The PDK used here is ASAP7 with modified .lib files: the timing, capacitance and power values were changed, while the .lef, .gds and wire RC files are unchanged. All results below are for the modified .lib, and differ from what the original PDK gives.

File: src/rtl/mem_arbiter.sv
// Shares one memory port between I-cache and D-cache: one owner per transaction,
// outstanding reads are drained before ownership changes, returns routed to the owner.
module mem_arbiter #(
    parameter int MAX_OUTSTANDING = 8,
    parameter int CNT_W           = 4
) (
    input  logic        clk,
    input  logic        rst,
    input  logic        ic_busy,
    input  logic        ic_mem_read,
    input  logic [15:0] ic_mem_addr,
    output logic        ic_grant,
    output logic        ic_ready,
    output logic        ic_mem_valid,
    output logic [15:0] ic_mem_data,
    input  logic        dc_busy,
    input  logic        dc_mem_read,
    input  logic        dc_mem_write,
    input  logic [15:0] dc_mem_addr,
    input  logic [15:0] dc_mem_wdata,
    output logic        dc_grant,
    output logic        dc_ready,
    output logic        dc_mem_valid,
    output logic [15:0] dc_mem_data,
    output logic        mem_en,
    output logic        mem_wr,
    output logic [15:0] mem_addr,
    output logic [15:0] mem_wdata,
    input  logic [15:0] mem_rdata,
    input  logic        mem_rvalid,
    output logic        protocol_err
);

    localparam logic [1:0] S_IDLE  = 2'd0;
    localparam logic [1:0] S_OWN_I = 2'd1;
    localparam logic [1:0] S_OWN_D = 2'd2;
    localparam logic [1:0] S_DRAIN = 2'd3;

    logic [1:0]       state;
    logic             owner_d;
    logic             last_d;
    logic [CNT_W-1:0] cnt;
    logic [CNT_W-1:0] cnt_nxt;
    logic             rd_acc;
    logic             ret_ok;

    assign ic_grant = (state == S_OWN_I);
    assign dc_grant = (state == S_OWN_D);
    assign ic_ready = ic_grant && (cnt < CNT_W'(MAX_OUTSTANDING));
    assign dc_ready = dc_grant && (cnt < CNT_W'(MAX_OUTSTANDING));

    // A D-cache write takes priority over a simultaneous read; that read is dropped.
    always_comb begin
        mem_en    = 1'b0;
        mem_wr    = 1'b0;
        mem_addr  = '0;
        mem_wdata = '0;
        rd_acc    = 1'b0;
        if (ic_ready && ic_mem_read) begin
            mem_en   = 1'b1;
            mem_addr = ic_mem_addr;
            rd_acc   = 1'b1;
        end else if (dc_ready && (dc_mem_read || dc_mem_write)) begin
            mem_en   = 1'b1;
            mem_wr   = dc_mem_write;
            mem_addr = dc_mem_addr;
            if (dc_mem_write) begin
                mem_wdata = dc_mem_wdata;
            end else begin
                rd_acc = 1'b1;
            end
        end
    end

    // Returns with nothing outstanding are stray and never forwarded.
    assign ret_ok       = mem_rvalid && (cnt != '0);
    assign ic_mem_valid = ret_ok && !owner_d;
    assign dc_mem_valid = ret_ok && owner_d;
    assign ic_mem_data  = ic_mem_valid ? mem_rdata : '0;
    assign dc_mem_data  = dc_mem_valid ? mem_rdata : '0;

    always_comb begin
        cnt_nxt = cnt;
        if (rd_acc && !ret_ok) begin
            cnt_nxt = cnt + CNT_W'(1);
        end else if (!rd_acc && ret_ok) begin
            cnt_nxt = cnt - CNT_W'(1);
        end
    end

    always_ff @(posedge clk or negedge rst) begin
        if (!rst) begin
            state        <= S_IDLE;
            owner_d      <= 1'b0;
            last_d       <= 1'b0;
            cnt          <= '0;
            protocol_err <= 1'b0;
        end else begin
            cnt <= cnt_nxt;
            if (mem_rvalid && (cnt == '0)) begin
                protocol_err <= 1'b1;
            end
            case (state)
                S_IDLE: begin
                    if (ic_busy && dc_busy) begin
                        owner_d <= !last_d;
                        state   <= last_d ? S_OWN_I : S_OWN_D;
                    end else if (ic_busy) begin
                        owner_d <= 1'b0;
                        state   <= S_OWN_I;
                    end else if (dc_busy) begin
                        owner_d <= 1'b1;
                        state   <= S_OWN_D;
                    end
                end
                S_OWN_I: begin
                    if (!ic_busy) begin
                        last_d <= 1'b0;
                        state  <= (cnt_nxt == '0) ? S_IDLE : S_DRAIN;
                    end
                end
                S_OWN_D: begin
                    if (!dc_busy) begin
                        last_d <= 1'b1;
                        state  <= (cnt_nxt == '0) ? S_IDLE : S_DRAIN;
                    end
                end
                S_DRAIN: begin
                    if (cnt_nxt == '0) begin
                        state <= S_IDLE;
                    end
                end
                default: state <= S_IDLE;
            endcase
        end
    end

endmodule

File: config.mk
export PLATFORM = asap7
export DESIGN_NAME = mem_arbiter
export DESIGN_NICKNAME = d
export VERILOG_FILES = /design/src/rtl/mem_arbiter.sv
export SDC_FILE = /design/constraint.sdc
export NUM_CORES = 1
export LEC_CHECK = 0
export ABC_AREA = 1
export BC_NLDM_LIB_FILES = /design/modified/asap7sc7p5t_AO_RVT_FF_nldm_211120.lib /design/modified/asap7sc7p5t_INVBUF_RVT_FF_nldm_220122.lib /design/modified/asap7sc7p5t_OA_RVT_FF_nldm_211120.lib /design/modified/asap7sc7p5t_SIMPLE_RVT_FF_nldm_211120.lib /design/modified/asap7sc7p5t_SEQ_RVT_FF_nldm_220123.lib
export BUFFER_PORTS_ARGS = -buffer_cell BUFx2_ASAP7_75t_R
export CORE_ASPECT_RATIO = 0.75
export CORE_MARGIN = 3
export CORE_UTILIZATION = 44
export CORNER = BC
export DETAILED_ROUTE_END_ITERATION = 7
export GPL_ROUTABILITY_DRIVEN = 1
export HOLD_SLACK_MARGIN = 5.0
export PLACE_DENSITY = 0.95
export SLEW_MARGIN = 20
export SYNTH_ARGS = -nofsm -noshare
export SYNTH_HDL_FRONTEND = slang
export SYNTH_SLANG_ARGS = --single-unit
File: constraint.sdc
# times in ps, capacitances in fF
create_clock -name clk -period 300 [get_ports clk]
set_clock_uncertainty 15 [all_clocks]
set_input_delay 75 -clock clk [delete_from_list [all_inputs] [get_ports clk]]
set_output_delay 75 -clock clk [all_outputs]
set_load 5 [all_outputs]
File: asap7_excerpts/config.mk
# Some lines of asap7/config.mk
# A value set with ?= is a default, which the design's own settings replace.
export DONT_USE_CELLS          = *x1p*_ASAP7* *xp*_ASAP7*
export DONT_USE_CELLS          += SDF* ICG*
export IO_PLACER_H             ?= M4
export IO_PLACER_V             ?= M5
export PLACE_DENSITY ?= 0.60
export MIN_ROUTING_LAYER       ?= M2
export MIN_CLK_ROUTING_LAYER   ?= M4
export MAX_ROUTING_LAYER       ?= M7
File: asap7_excerpts/tech.lef
# Some lines of asap7/lef/asap7_tech_1x_201209.lef
LAYER M1
  TYPE ROUTING ;
  DIRECTION VERTICAL ;
  PITCH 0.036 ;
  WIDTH 0.018 ;
END M1
LAYER M2
  TYPE ROUTING ;
  DIRECTION HORIZONTAL ;
  WIDTH 0.018 ;
  PITCH 0.045 0.036 ;
END M2
LAYER M3
  TYPE ROUTING ;
  DIRECTION VERTICAL ;
  PITCH 0.036 ;
  WIDTH 0.018 ;
END M3
LAYER M4
  TYPE ROUTING ;
  DIRECTION HORIZONTAL ;
  PITCH 0.048 ;
  WIDTH 0.024 ;
END M4
LAYER M5
  TYPE ROUTING ;
  DIRECTION VERTICAL ;
  PITCH 0.048 ;
  WIDTH 0.024 ;
END M5
LAYER M6
  TYPE ROUTING ;
  DIRECTION HORIZONTAL ;
  PITCH 0.064 ;
  WIDTH 0.032 ;
END M6
LAYER M7
  TYPE ROUTING ;
  DIRECTION VERTICAL ;
  PITCH 0.064 ;
  WIDTH 0.032 ;
  TYPE ROUTING ;
  DIRECTION VERTICAL ;
END M7
# Some lines of asap7/lef/asap7sc7p5t_28_R_1x_220121a.lef
SITE asap7sc7p5t
  CLASS CORE ;
  SIZE 0.054 BY 0.270 ;
END asap7sc7p5t
File: asap7_excerpts/setRC.tcl
# Some lines of asap7/setRC.tcl
# kohm/um and fF/um, for estimates until the routed wires are extracted.
set_layer_rc -layer M2 -resistance 4.62311E-02 -capacitance 1.84542E-01
set_layer_rc -layer M3 -resistance 3.63251E-02 -capacitance 1.53955E-01
set_layer_rc -layer M4 -resistance 2.03083E-02 -capacitance 1.89434E-01
set_layer_rc -layer M5 -resistance 1.93005E-02 -capacitance 1.71593E-01
set_layer_rc -layer M6 -resistance 1.18619E-02 -capacitance 1.76146E-01
set_layer_rc -layer M7 -resistance 1.25311E-02 -capacitance 1.47030E-01
set_wire_rc -signal -resistance 3.23151E-02 -capacitance 1.73323E-01
set_wire_rc -clock -resistance 5.13971E-02 -capacitance 1.44549E-01
File: asap7_excerpts/modified/cells.lib
/* Modified .lib (not the original ASAP7 values) */
/* An excerpt, not the whole library; the values are the modified ones that the flow read. Cells:
   for some kinds of gate, the type with the most instances after synthesis. Some cells of the worst
   setup path after synthesis are included. Some of that path's arcs have their delay table, with
   only the index points near the path's slews and loads. The other tables are samples, cut to their
   first index points. All files have the units and conditions of the first. Everything else is left
   out. */
/* /design/modified/asap7sc7p5t_AO_RVT_FF_nldm_211120.lib (modified) */
library (asap7sc7p5t_AO_RVT_FF_nldm_211120) {
  delay_model : table_lookup;
  capacitive_load_unit (1,ff);
  leakage_power_unit : "1pW";
  time_unit : "1ps";
  voltage_unit : "1V";
  nom_voltage : 0.77;
  lu_table_template (delay_template_7x7_x1) {
    variable_1 : input_net_transition;
    variable_2 : total_output_net_capacitance;
  }
  power_lut_template (power_template_7x7_x1) {
    variable_1 : input_transition_time;
    variable_2 : total_output_net_capacitance;
  }
  cell (AO32x1_ASAP7_75t_R) {
    area : 0.11664;
    leakage_power () {
      value : 114.28;
    }
    pin (Y) {
      direction : output;
      function : "(A1 * A2 * A3) + (B1 * B2)";
      timing () {
        related_pin : "A1";
        timing_sense : positive_unate;
        timing_type : combinational;
        cell_rise (delay_template_7x7_x1) {
          index_1 ("5, 10, 20");
          index_2 ("0.72, 1.44, 2.88");
          values ( \
            "9.8739, 11.4497, 14.134", \
            "10.6712, 12.2435, 14.9324", \
            "12.2741, 13.8437, 16.5368" \
          );
        }
      }
      internal_power () {
        related_pin : "B2";
        when : "(!A1 * !A2 * !A3 * B1)";
        rise_power (power_template_7x7_x1) {
          index_1 ("5, 10");
          index_2 ("0.72, 1.44, 2.88");
          values ( \
            "0.26676, 0.276465, 0.287478", \
            "0.259169, 0.268195, 0.279124" \
          );
        }
      }
    }
    pin (A1) {
      direction : input;
      capacitance : 0.711594;
      rise_capacitance : 0.705322;
      fall_capacitance : 0.711594;
    }
    pin (A2) {
      direction : input;
      capacitance : 0.601263;
      rise_capacitance : 0.601263;
      fall_capacitance : 0.596977;
    }
    pin (A3) {
      direction : input;
      capacitance : 0.662333;
      rise_capacitance : 0.662333;
      fall_capacitance : 0.657705;
    }
    pin (B1) {
      direction : input;
      capacitance : 0.621964;
      rise_capacitance : 0.621004;
      fall_capacitance : 0.621964;
    }
    pin (B2) {
      direction : input;
      capacitance : 0.567154;
      rise_capacitance : 0.567154;
      fall_capacitance : 0.560582;
    }
  }
}
/* /design/modified/asap7sc7p5t_INVBUF_RVT_FF_nldm_220122.lib (modified) */
library (asap7sc7p5t_INVBUF_RVT_FF_nldm_211120) {
  lu_table_template (delay_template_7x7_x1) {
    variable_1 : input_net_transition;
    variable_2 : total_output_net_capacitance;
  }
  cell (BUFx2_ASAP7_75t_R) {
    area : 0.0729;
    leakage_power () {
      value : 217.447;
    }
    pin (Y) {
      direction : output;
      function : "A";
      timing () {
        related_pin : "A";
        timing_sense : positive_unate;
        timing_type : combinational;
        cell_fall (delay_template_7x7_x1) {
          index_1 ("20, 40, 80");
          index_2 ("5.76, 11.52, 23.04");
          values ( \
            "18.1262, 23.2995, 33.3992", \
            "21.8861, 27.1273, 37.2398", \
            "27.0704, 32.4568, 42.5425" \
          );
        }
      }
    }
    pin (A) {
      direction : input;
      capacitance : 0.646287;
      rise_capacitance : 0.646287;
      fall_capacitance : 0.645911;
    }
  }
  cell (INVx1_ASAP7_75t_R) {
    area : 0.04374;
    leakage_power () {
      value : 63.2754;
    }
    pin (Y) {
      direction : output;
      function : "!A";
      timing () {
        related_pin : "A";
        timing_sense : negative_unate;
        timing_type : combinational;
        cell_rise (delay_template_7x7_x1) {
          index_1 ("5, 10, 20");
          index_2 ("1.44, 2.88");
          values ( \
            "7.74504, 11.9231", \
            "9.56193, 13.7211", \
            "12.5945, 17.521" \
          );
        }
      }
    }
    pin (A) {
      direction : input;
      capacitance : 0.929854;
      rise_capacitance : 0.929802;
      fall_capacitance : 0.929854;
    }
  }
}
/* /design/modified/asap7sc7p5t_OA_RVT_FF_nldm_211120.lib (modified) */
library (asap7sc7p5t_OA_RVT_FF_nldm_211120) {
  lu_table_template (delay_template_7x7_x1) {
    variable_1 : input_net_transition;
    variable_2 : total_output_net_capacitance;
  }
  cell (OAI21x1_ASAP7_75t_R) {
    area : 0.11664;
    leakage_power () {
      value : 178.57;
    }
    pin (Y) {
      direction : output;
      function : "(!A1 * !A2) + (!B)";
      timing () {
        related_pin : "A1";
        timing_sense : negative_unate;
        timing_type : combinational;
        cell_rise (delay_template_7x7_x1) {
          index_1 ("5, 10, 20");
          index_2 ("0.72, 1.44");
          values ( \
            "4.57446, 5.72402", \
            "5.47771, 6.60924", \
            "6.98514, 8.3847" \
          );
        }
      }
    }
    pin (A1) {
      direction : input;
      capacitance : 1.44988;
      rise_capacitance : 1.44988;
      fall_capacitance : 1.43316;
    }
    pin (A2) {
      direction : input;
      capacitance : 1.26234;
      rise_capacitance : 1.2608;
      fall_capacitance : 1.26234;
    }
    pin (B) {
      direction : input;
      capacitance : 1.6133;
      rise_capacitance : 1.61258;
      fall_capacitance : 1.6133;
    }
  }
}
/* /design/modified/asap7sc7p5t_SIMPLE_RVT_FF_nldm_211120.lib (modified) */
library (asap7sc7p5t_SIMPLE_RVT_FF_nldm_250407) {
  lu_table_template (delay_template_7x7) {
    variable_1 : input_net_transition;
    variable_2 : total_output_net_capacitance;
  }
  power_lut_template (power_template_7x7) {
    variable_1 : input_transition_time;
    variable_2 : total_output_net_capacitance;
  }
  cell (AND2x2_ASAP7_75t_R) {
    area : 0.08748;
    cell_leakage_power : 206.54;
    leakage_power () {
      value : 206.54;
    }
    pin (Y) {
      direction : output;
      function : "(A * B)";
      timing () {
        related_pin : "A";
        timing_sense : positive_unate;
        timing_type : combinational;
        cell_fall (delay_template_7x7) {
          index_1 ("20, 40");
          index_2 ("2.88, 5.76");
          values ( \
            "18.7621, 22.0295", \
            "23.3228, 26.6613" \
          );
        }
      }
      internal_power () {
        related_pin : "B";
        rise_power (power_template_7x7) {
          index_1 ("5, 10, 20");
          index_2 ("1.44, 2.88, 5.76");
          values ( \
            "0.646771, 0.668369, 0.689157", \
            "0.636991, 0.65587, 0.678761", \
            "0.624683, 0.63636, 0.660881" \
          );
        }
      }
    }
    pin (A) {
      direction : input;
      capacitance : 0.712564;
      rise_capacitance : 0.712564;
      fall_capacitance : 0.698337;
    }
    pin (B) {
      direction : input;
      capacitance : 0.727034;
      rise_capacitance : 0.725935;
      fall_capacitance : 0.727034;
    }
  }
  cell (NAND2x1_ASAP7_75t_R) {
    area : 0.08748;
    cell_leakage_power : 131.441;
    leakage_power () {
      value : 131.441;
    }
    pin (Y) {
      direction : output;
      function : "(!A) + (!B)";
      timing () {
        related_pin : "A";
        timing_sense : negative_unate;
        timing_type : combinational;
        cell_rise (delay_template_7x7) {
          index_1 ("5, 10, 20");
          index_2 ("0.72, 1.44");
          values ( \
            "4.57541, 5.75675", \
            "5.54245, 6.73084", \
            "7.25364, 8.66763" \
          );
        }
      }
    }
    pin (A) {
      direction : input;
      capacitance : 1.08977;
      rise_capacitance : 1.08977;
      fall_capacitance : 1.05576;
    }
    pin (B) {
      direction : input;
      capacitance : 1.09136;
      rise_capacitance : 1.08973;
      fall_capacitance : 1.09136;
    }
  }
  cell (NOR2x1_ASAP7_75t_R) {
    area : 0.08748;
    cell_leakage_power : 72.4792;
    leakage_power () {
      value : 72.4792;
    }
    pin (Y) {
      direction : output;
      function : "(!A * !B)";
      timing () {
        related_pin : "A";
        timing_sense : negative_unate;
        timing_type : combinational;
        cell_fall (delay_template_7x7) {
          index_1 ("5, 10, 20");
          index_2 ("1.44, 2.88, 5.76");
          values ( \
            "8.92593, 12.4383, 19.327", \
            "10.4821, 14.0154, 20.9331", \
            "13.3139, 17.2216, 24.1817" \
          );
        }
      }
    }
    pin (A) {
      direction : input;
      capacitance : 1.01318;
      rise_capacitance : 0.979058;
      fall_capacitance : 1.01318;
    }
    pin (B) {
      direction : input;
      capacitance : 1.0269;
      rise_capacitance : 1.0269;
      fall_capacitance : 1.02507;
    }
  }
  cell (OR2x2_ASAP7_75t_R) {
    area : 0.08748;
    cell_leakage_power : 179.422;
    leakage_power () {
      value : 179.422;
    }
    pin (Y) {
      direction : output;
      function : "(A) + (B)";
      timing () {
        related_pin : "A";
        timing_sense : positive_unate;
        timing_type : combinational;
        cell_rise (delay_template_7x7) {
          index_1 ("5, 10, 20");
          index_2 ("1.44, 2.88");
          values ( \
            "12.1411, 14.1431", \
            "13.4677, 15.4646", \
            "15.968, 17.9648" \
          );
        }
      }
    }
    pin (A) {
      direction : input;
      capacitance : 0.510966;
      rise_capacitance : 0.499745;
      fall_capacitance : 0.510966;
    }
    pin (B) {
      direction : input;
      capacitance : 0.509117;
      rise_capacitance : 0.509117;
      fall_capacitance : 0.508609;
    }
  }
  cell (TIEHIx1_ASAP7_75t_R) {
    area : 0.04374;
    cell_leakage_power : 1.58267;
    leakage_power () {
      value : 1.58267;
    }
    pin (H) {
      direction : output;
      function : "1";
    }
  }
  cell (XOR2x2_ASAP7_75t_R) {
    area : 0.16038;
    cell_leakage_power : 228.694;
    leakage_power () {
      value : 228.694;
    }
    pin (Y) {
      direction : output;
      function : "(A * !B) + (!A * B)";
      timing () {
        related_pin : "A";
        timing_sense : non_unate;
        timing_type : combinational;
        cell_rise (delay_template_7x7) {
          index_1 ("5, 10");
          index_2 ("1.44, 2.88, 5.76");
          values ( \
            "15.7255, 17.4855, 20.4814", \
            "16.7244, 18.4872, 21.4825" \
          );
        }
      }
    }
    pin (A) {
      direction : input;
      capacitance : 1.06553;
      rise_capacitance : 0.983029;
      fall_capacitance : 1.06553;
    }
    pin (B) {
      direction : input;
      capacitance : 1.15746;
      rise_capacitance : 1.15746;
      fall_capacitance : 1.15046;
    }
  }
}
/* /design/modified/asap7sc7p5t_SEQ_RVT_FF_nldm_220123.lib (modified) */
library (asap7sc7p5t_SEQ_RVT_FF_nldm_220123) {
  lu_table_template (delay_template_7x7) {
    variable_1 : input_net_transition;
    variable_2 : total_output_net_capacitance;
  }
  power_lut_template (passive_power_template_7x1) {
    variable_1 : input_transition_time;
  }
  cell (DFFASRHQNx1_ASAP7_75t_R) {
    area : 0.37908;
    leakage_power () {
      value : 232.619;
    }
    pin (QN) {
      direction : output;
      function : "IQN";
      timing () {
        related_pin : "CLK";
        timing_sense : non_unate;
        timing_type : rising_edge;
        cell_rise (delay_template_7x7) {
          index_1 ("5, 10, 20");
          index_2 ("0.72, 1.44");
          values ( \
            "25.1219, 27.5235", \
            "26.1521, 28.5607", \
            "27.9934, 30.4023" \
          );
        }
      }
    }
    pin (CLK) {
      direction : input;
      capacitance : 0.538373;
      rise_capacitance : 0.538373;
      fall_capacitance : 0.538165;
      internal_power () {
        when : "(!D * !RESETN * !SETN * !QN)";
        rise_power (passive_power_template_7x1) {
          index_1 ("5, 10");
          values ( \
            "0.498405, 0.491193" \
          );
        }
      }
    }
    pin (D) {
      direction : input;
      capacitance : 0.667069;
      rise_capacitance : 0.667069;
      fall_capacitance : 0.663947;
    }
    pin (RESETN) {
      direction : input;
      capacitance : 0.859113;
      rise_capacitance : 0.859113;
      fall_capacitance : 0.856324;
    }
    pin (SETN) {
      direction : input;
      capacitance : 1.24597;
      rise_capacitance : 1.24346;
      fall_capacitance : 1.24597;
    }
    ff (IQN,IQNN) {
      clear : "!SETN";
      clocked_on : "CLK";
      next_state : "!D";
      preset : "!RESETN";
    }
  }
}
# results with the modified .lib
# ---- Use of the excerpt's cells after synthesis
# cell count area_um2
set synth_cell_usage {}
lappend synth_cell_usage {AND2x2 27 2.362}
lappend synth_cell_usage {AO32x1 16 1.866}
lappend synth_cell_usage {INVx1 15 0.656}
lappend synth_cell_usage {DFFASRHQNx1 9 3.412}
lappend synth_cell_usage {OAI21x1 9 1.050}
lappend synth_cell_usage {NAND2x1 8 0.700}
lappend synth_cell_usage {BUFx2 8 0.583}
lappend synth_cell_usage {NOR2x1 6 0.525}
lappend synth_cell_usage {XOR2x2 3 0.481}
lappend synth_cell_usage {OR2x2 3 0.262}
lappend synth_cell_usage {TIEHIx1 1 0.044}
lappend synth_cell_usage {{types not in the excerpt (19)} 74 9.331}
lappend synth_cell_usage {total 179 21.272}

# ---- Cell delays on the worst setup path before layout
# OpenSTA, ideal clock, no wires.
dict set report synth_path_start {
  kind {input to output}
  input_arrival_ps 75.0
}
# cell arc edges input_transition_ps load_cap_fF arc_delay_ps
set synth_path_arcs {}
lappend synth_path_arcs {INVx1 A->Y fall->rise 0.0 2.37 8.7}
lappend synth_path_arcs {NOR2x1 A->Y rise->fall 16.4 5.53 22.5}
lappend synth_path_arcs {BUFx2 A->Y fall->fall 33.0 11.29 25.6}
lappend synth_path_arcs {AND2x2 A->Y fall->fall 23.3 5.00 21.9}
dict set report synth_path_end {
  t_arrival_ps 153.6
  t_required_ps 210.0
  path_slack_ps 56.4
}

# results with the modified .lib
==> impl_metrics.yaml <==
sta:
  fmax_mhz: 3570
  drv_slew: 0
  fin_ws_ps: 19.87
  hold_viol: 0
  timing.setup.tns_ps: 0
  tightestPinTransition_ps: 76.87
  finalSetupViolCount: 0
  rsz0062_at_grt: "false"
  slew_headroom_pct: 75.98
  period_minus_slack_ps: 280.1
  fin_crit_sh_pct: 93.38
hold_path:
  hp-start: "last_d"
  hold_path.class: "flip-flop to flip-flop"
detailed_routing:
  wire_per_inst_um: 2.590
  drt_wl_total_um: 948
  wl_m3_um: 411
  ant_nets: 0
  drt_iter0_markers: 61
  route.vias.total: 2256
  dr_wl_m4_um: 122
  wl_m2_um: 202
  drt-pass1-iter-count: 2
  vias_per_cell: 6.164
  drc: 0
worst_setup_path:
  end_kind: "output pin"
  critPathKind: "flip-flop to output pin"
  cp_num_buf_inv: 3
  required_ps: 210
  crit_path_start: "state[1]"
  rr_startpoint: "state[1]"
  crit_slowest_cell: "DFFASRHQNx1"
  path_cells: "INVx8 > NOR2x2 > NAND3x2 > INVx1 > AO32x1 > BUFx2"
  path_delay_family: "buffers and inverters"
  critical-path-max-stage-delay_ps: 54
  cp.arrival_ps: 190
  start_kind: "flip-flop"
  crit_fanout: 16
clocking:
  cts_sinks: 9
  root_buffer: "BUFx2"
  htreeDepth: 1
  cts_inserted_buffers: 3
  cts_tree: "done"
  cts_setup_buffers: 0
  post_cts_resize_count: 0
  clock_latency_ps: 22
  cts_buffer_depth: 2
  path_clk_slew_ps: 10
  holdBufCountCts: 0
logic_synthesis:
  ys_seq_area_share_pct: 16.04
  syn-instance-count: 179
  synth_comb_area_leader: "simple AND/OR/NAND/NOR gates"
  synth.distinct_cells: 30
  synthAdderAreaFrac_pct: 0
  ys_ff_latch: 9
  synth_xor_area_share_pct: 2.262
  syn_avg_cell_area_um2: 0.1188
  synth_warnings: 1
  synth-simple-area-share_pct: 45.85
  synth_compound_area_share_pct: 23.71
  synth_area_um2: 21.27
layout:
  final_cell_mix: "148 x BUFx2, 27 x AND2x2, 17 x AND3x1"
  final.fill_count: 259
  diodes: 0
  syn2layout_area_growth_pct: 52.37
  layout_commonest_cell: "BUFx2"
  final_core_util_pct: 71.53
  layout.nets: 397
  drive_gt1_share_pct: 64.81
global_route:
  overflow: 0
  grt_max_degree: 20
  grt_pass1_wl_um: 1339
  grt_usage_pct: 6.489
  grt_pass1_vias: 2348
floorplan:
  rows: 21
  start_util_pct: 46.94
  die_w_um: 14.03
  core_area_um2: 45.31
  die_h_um: 12.02
  ios: 145
  die-area_um2: 168.6
placed_design:
  gp_congestion: 0.5457
  dp_hpwl_um: 880.6
  numPortBuffers: 144
  pre_cts_slack_ps: 37.59
pwr:
  power_density_mw_per_mm2: 33350
  ir_drop_mv: 11.79
  p_leak_nw: 43.29
status:
  run_status: "complete, no violations"
job:
  maxCapViolations: 0
## cell usage after synthesis, drive strengths merged
| master | number | area [um2] |
|---|---|---|
| AO21 | 4 | 0.3499 |
| OAI22 | 1 | 0.1458 |
| DFFASRHQN | 9 | 3.412 |
| INV | 20 | 1.050 |
| OAI21 | 9 | 1.050 |
| XOR2 | 3 | 0.4811 |
| NAND2 | 12 | 1.283 |
| TIEHI | 1 | 0.04374 |
| AOI21 | 12 | 1.400 |
| OR4 | 1 | 0.1021 |
| AND3 | 17 | 1.487 |
| BUF | 14 | 1.487 |
| NAND3 | 9 | 1.837 |
| NOR2 | 10 | 1.108 |
| AO32 | 16 | 1.866 |
| AO22 | 1 | 0.1312 |
| OA21 | 1 | 0.1021 |
| OR2 | 3 | 0.2624 |
| AND2 | 36 | 3.674 |
## worst paths after layout
| check | end | slack (ps) | cells after the start |
|---|---|---|---|
| setup / recovery | mem_addr[8] | 20 | 6 |
| hold / removal | last_d | 15 | 2 |
| hold reg to reg | last_d | 15 | 2 |
| max in group asynchronous | last_d | 222 | 1 |
| setup reg to reg | state[0] | 114 | 10 |
| min in group asynchronous | cnt[3] | 39 | 1 |
## routing by layer
layer	part of all wire (%)	GRT usage, %	vias to the layer above
M1	-	-	885
M2	21	8.202	1045
M3	43	12.11	201
M4	13	4.265	125
M5	22	7.995	0
M6	0	0	0
M7	0	0	-
## per-stage QoR
stage          hold WS, ps  area (um2)  cells  power, mW
3_5_place_dp         15.48       32.12    362      1.039
2_1_floorplan        13.95       21.62    187     0.8723
6_report             15.23       32.41    366      1.081
5_1_grt              16.04       32.41    366      1.112
3_3_place_gp         14.81       32.12    362      1.029
4_1_cts              15.55       32.41    366      1.089
## kinds of logic (layout without fill, tap and decap cells)
logic type      Yosys count  after routing
simple gates             88             88
buf+inv                  34            171
flops                     9              9
xor+xnor                  3              3
other cells               1              9
compound gates           44             44
## worst register-to-register path: cells and delay by family (launching register included)
kind | cells | stage delay (ps)
compound gates | 5 | 35
buf+inv | 2 | 39
flops | 1 | 55
simple gates | 3 | 33
## layout make-up
class	count	area (um2)	share of cell area, %
sequential	9	3.412	10.53
tie	9	0.3937	1.215
timing repair buffer	147	10.76	33.20
tap	42	1.225	3.779
multi-input combinational	135	15.28	47.14
inverter	20	1.050	3.239
clock buffer	4	0.2916	0.8997
## power by group
| part | leakage [nW] | switching (mW) | internal, mW |
|---|---|---|---|
| clock network | 0.435 | 0.0174 | 0.0330 |
| registers | 1.32 | 0.0556 | 0.120 |
| logic | 41.5 | 0.427 | 0.428 |
## registers in the layout, summed over array words and instances, names as in the netlist
| name | cells |
|---|---|
| owner_d | 1 |
| state | 2 |
| cnt | 4 |
| protocol_err | 1 |
| last_d | 1 |
(Power assumes the default switching activity.)
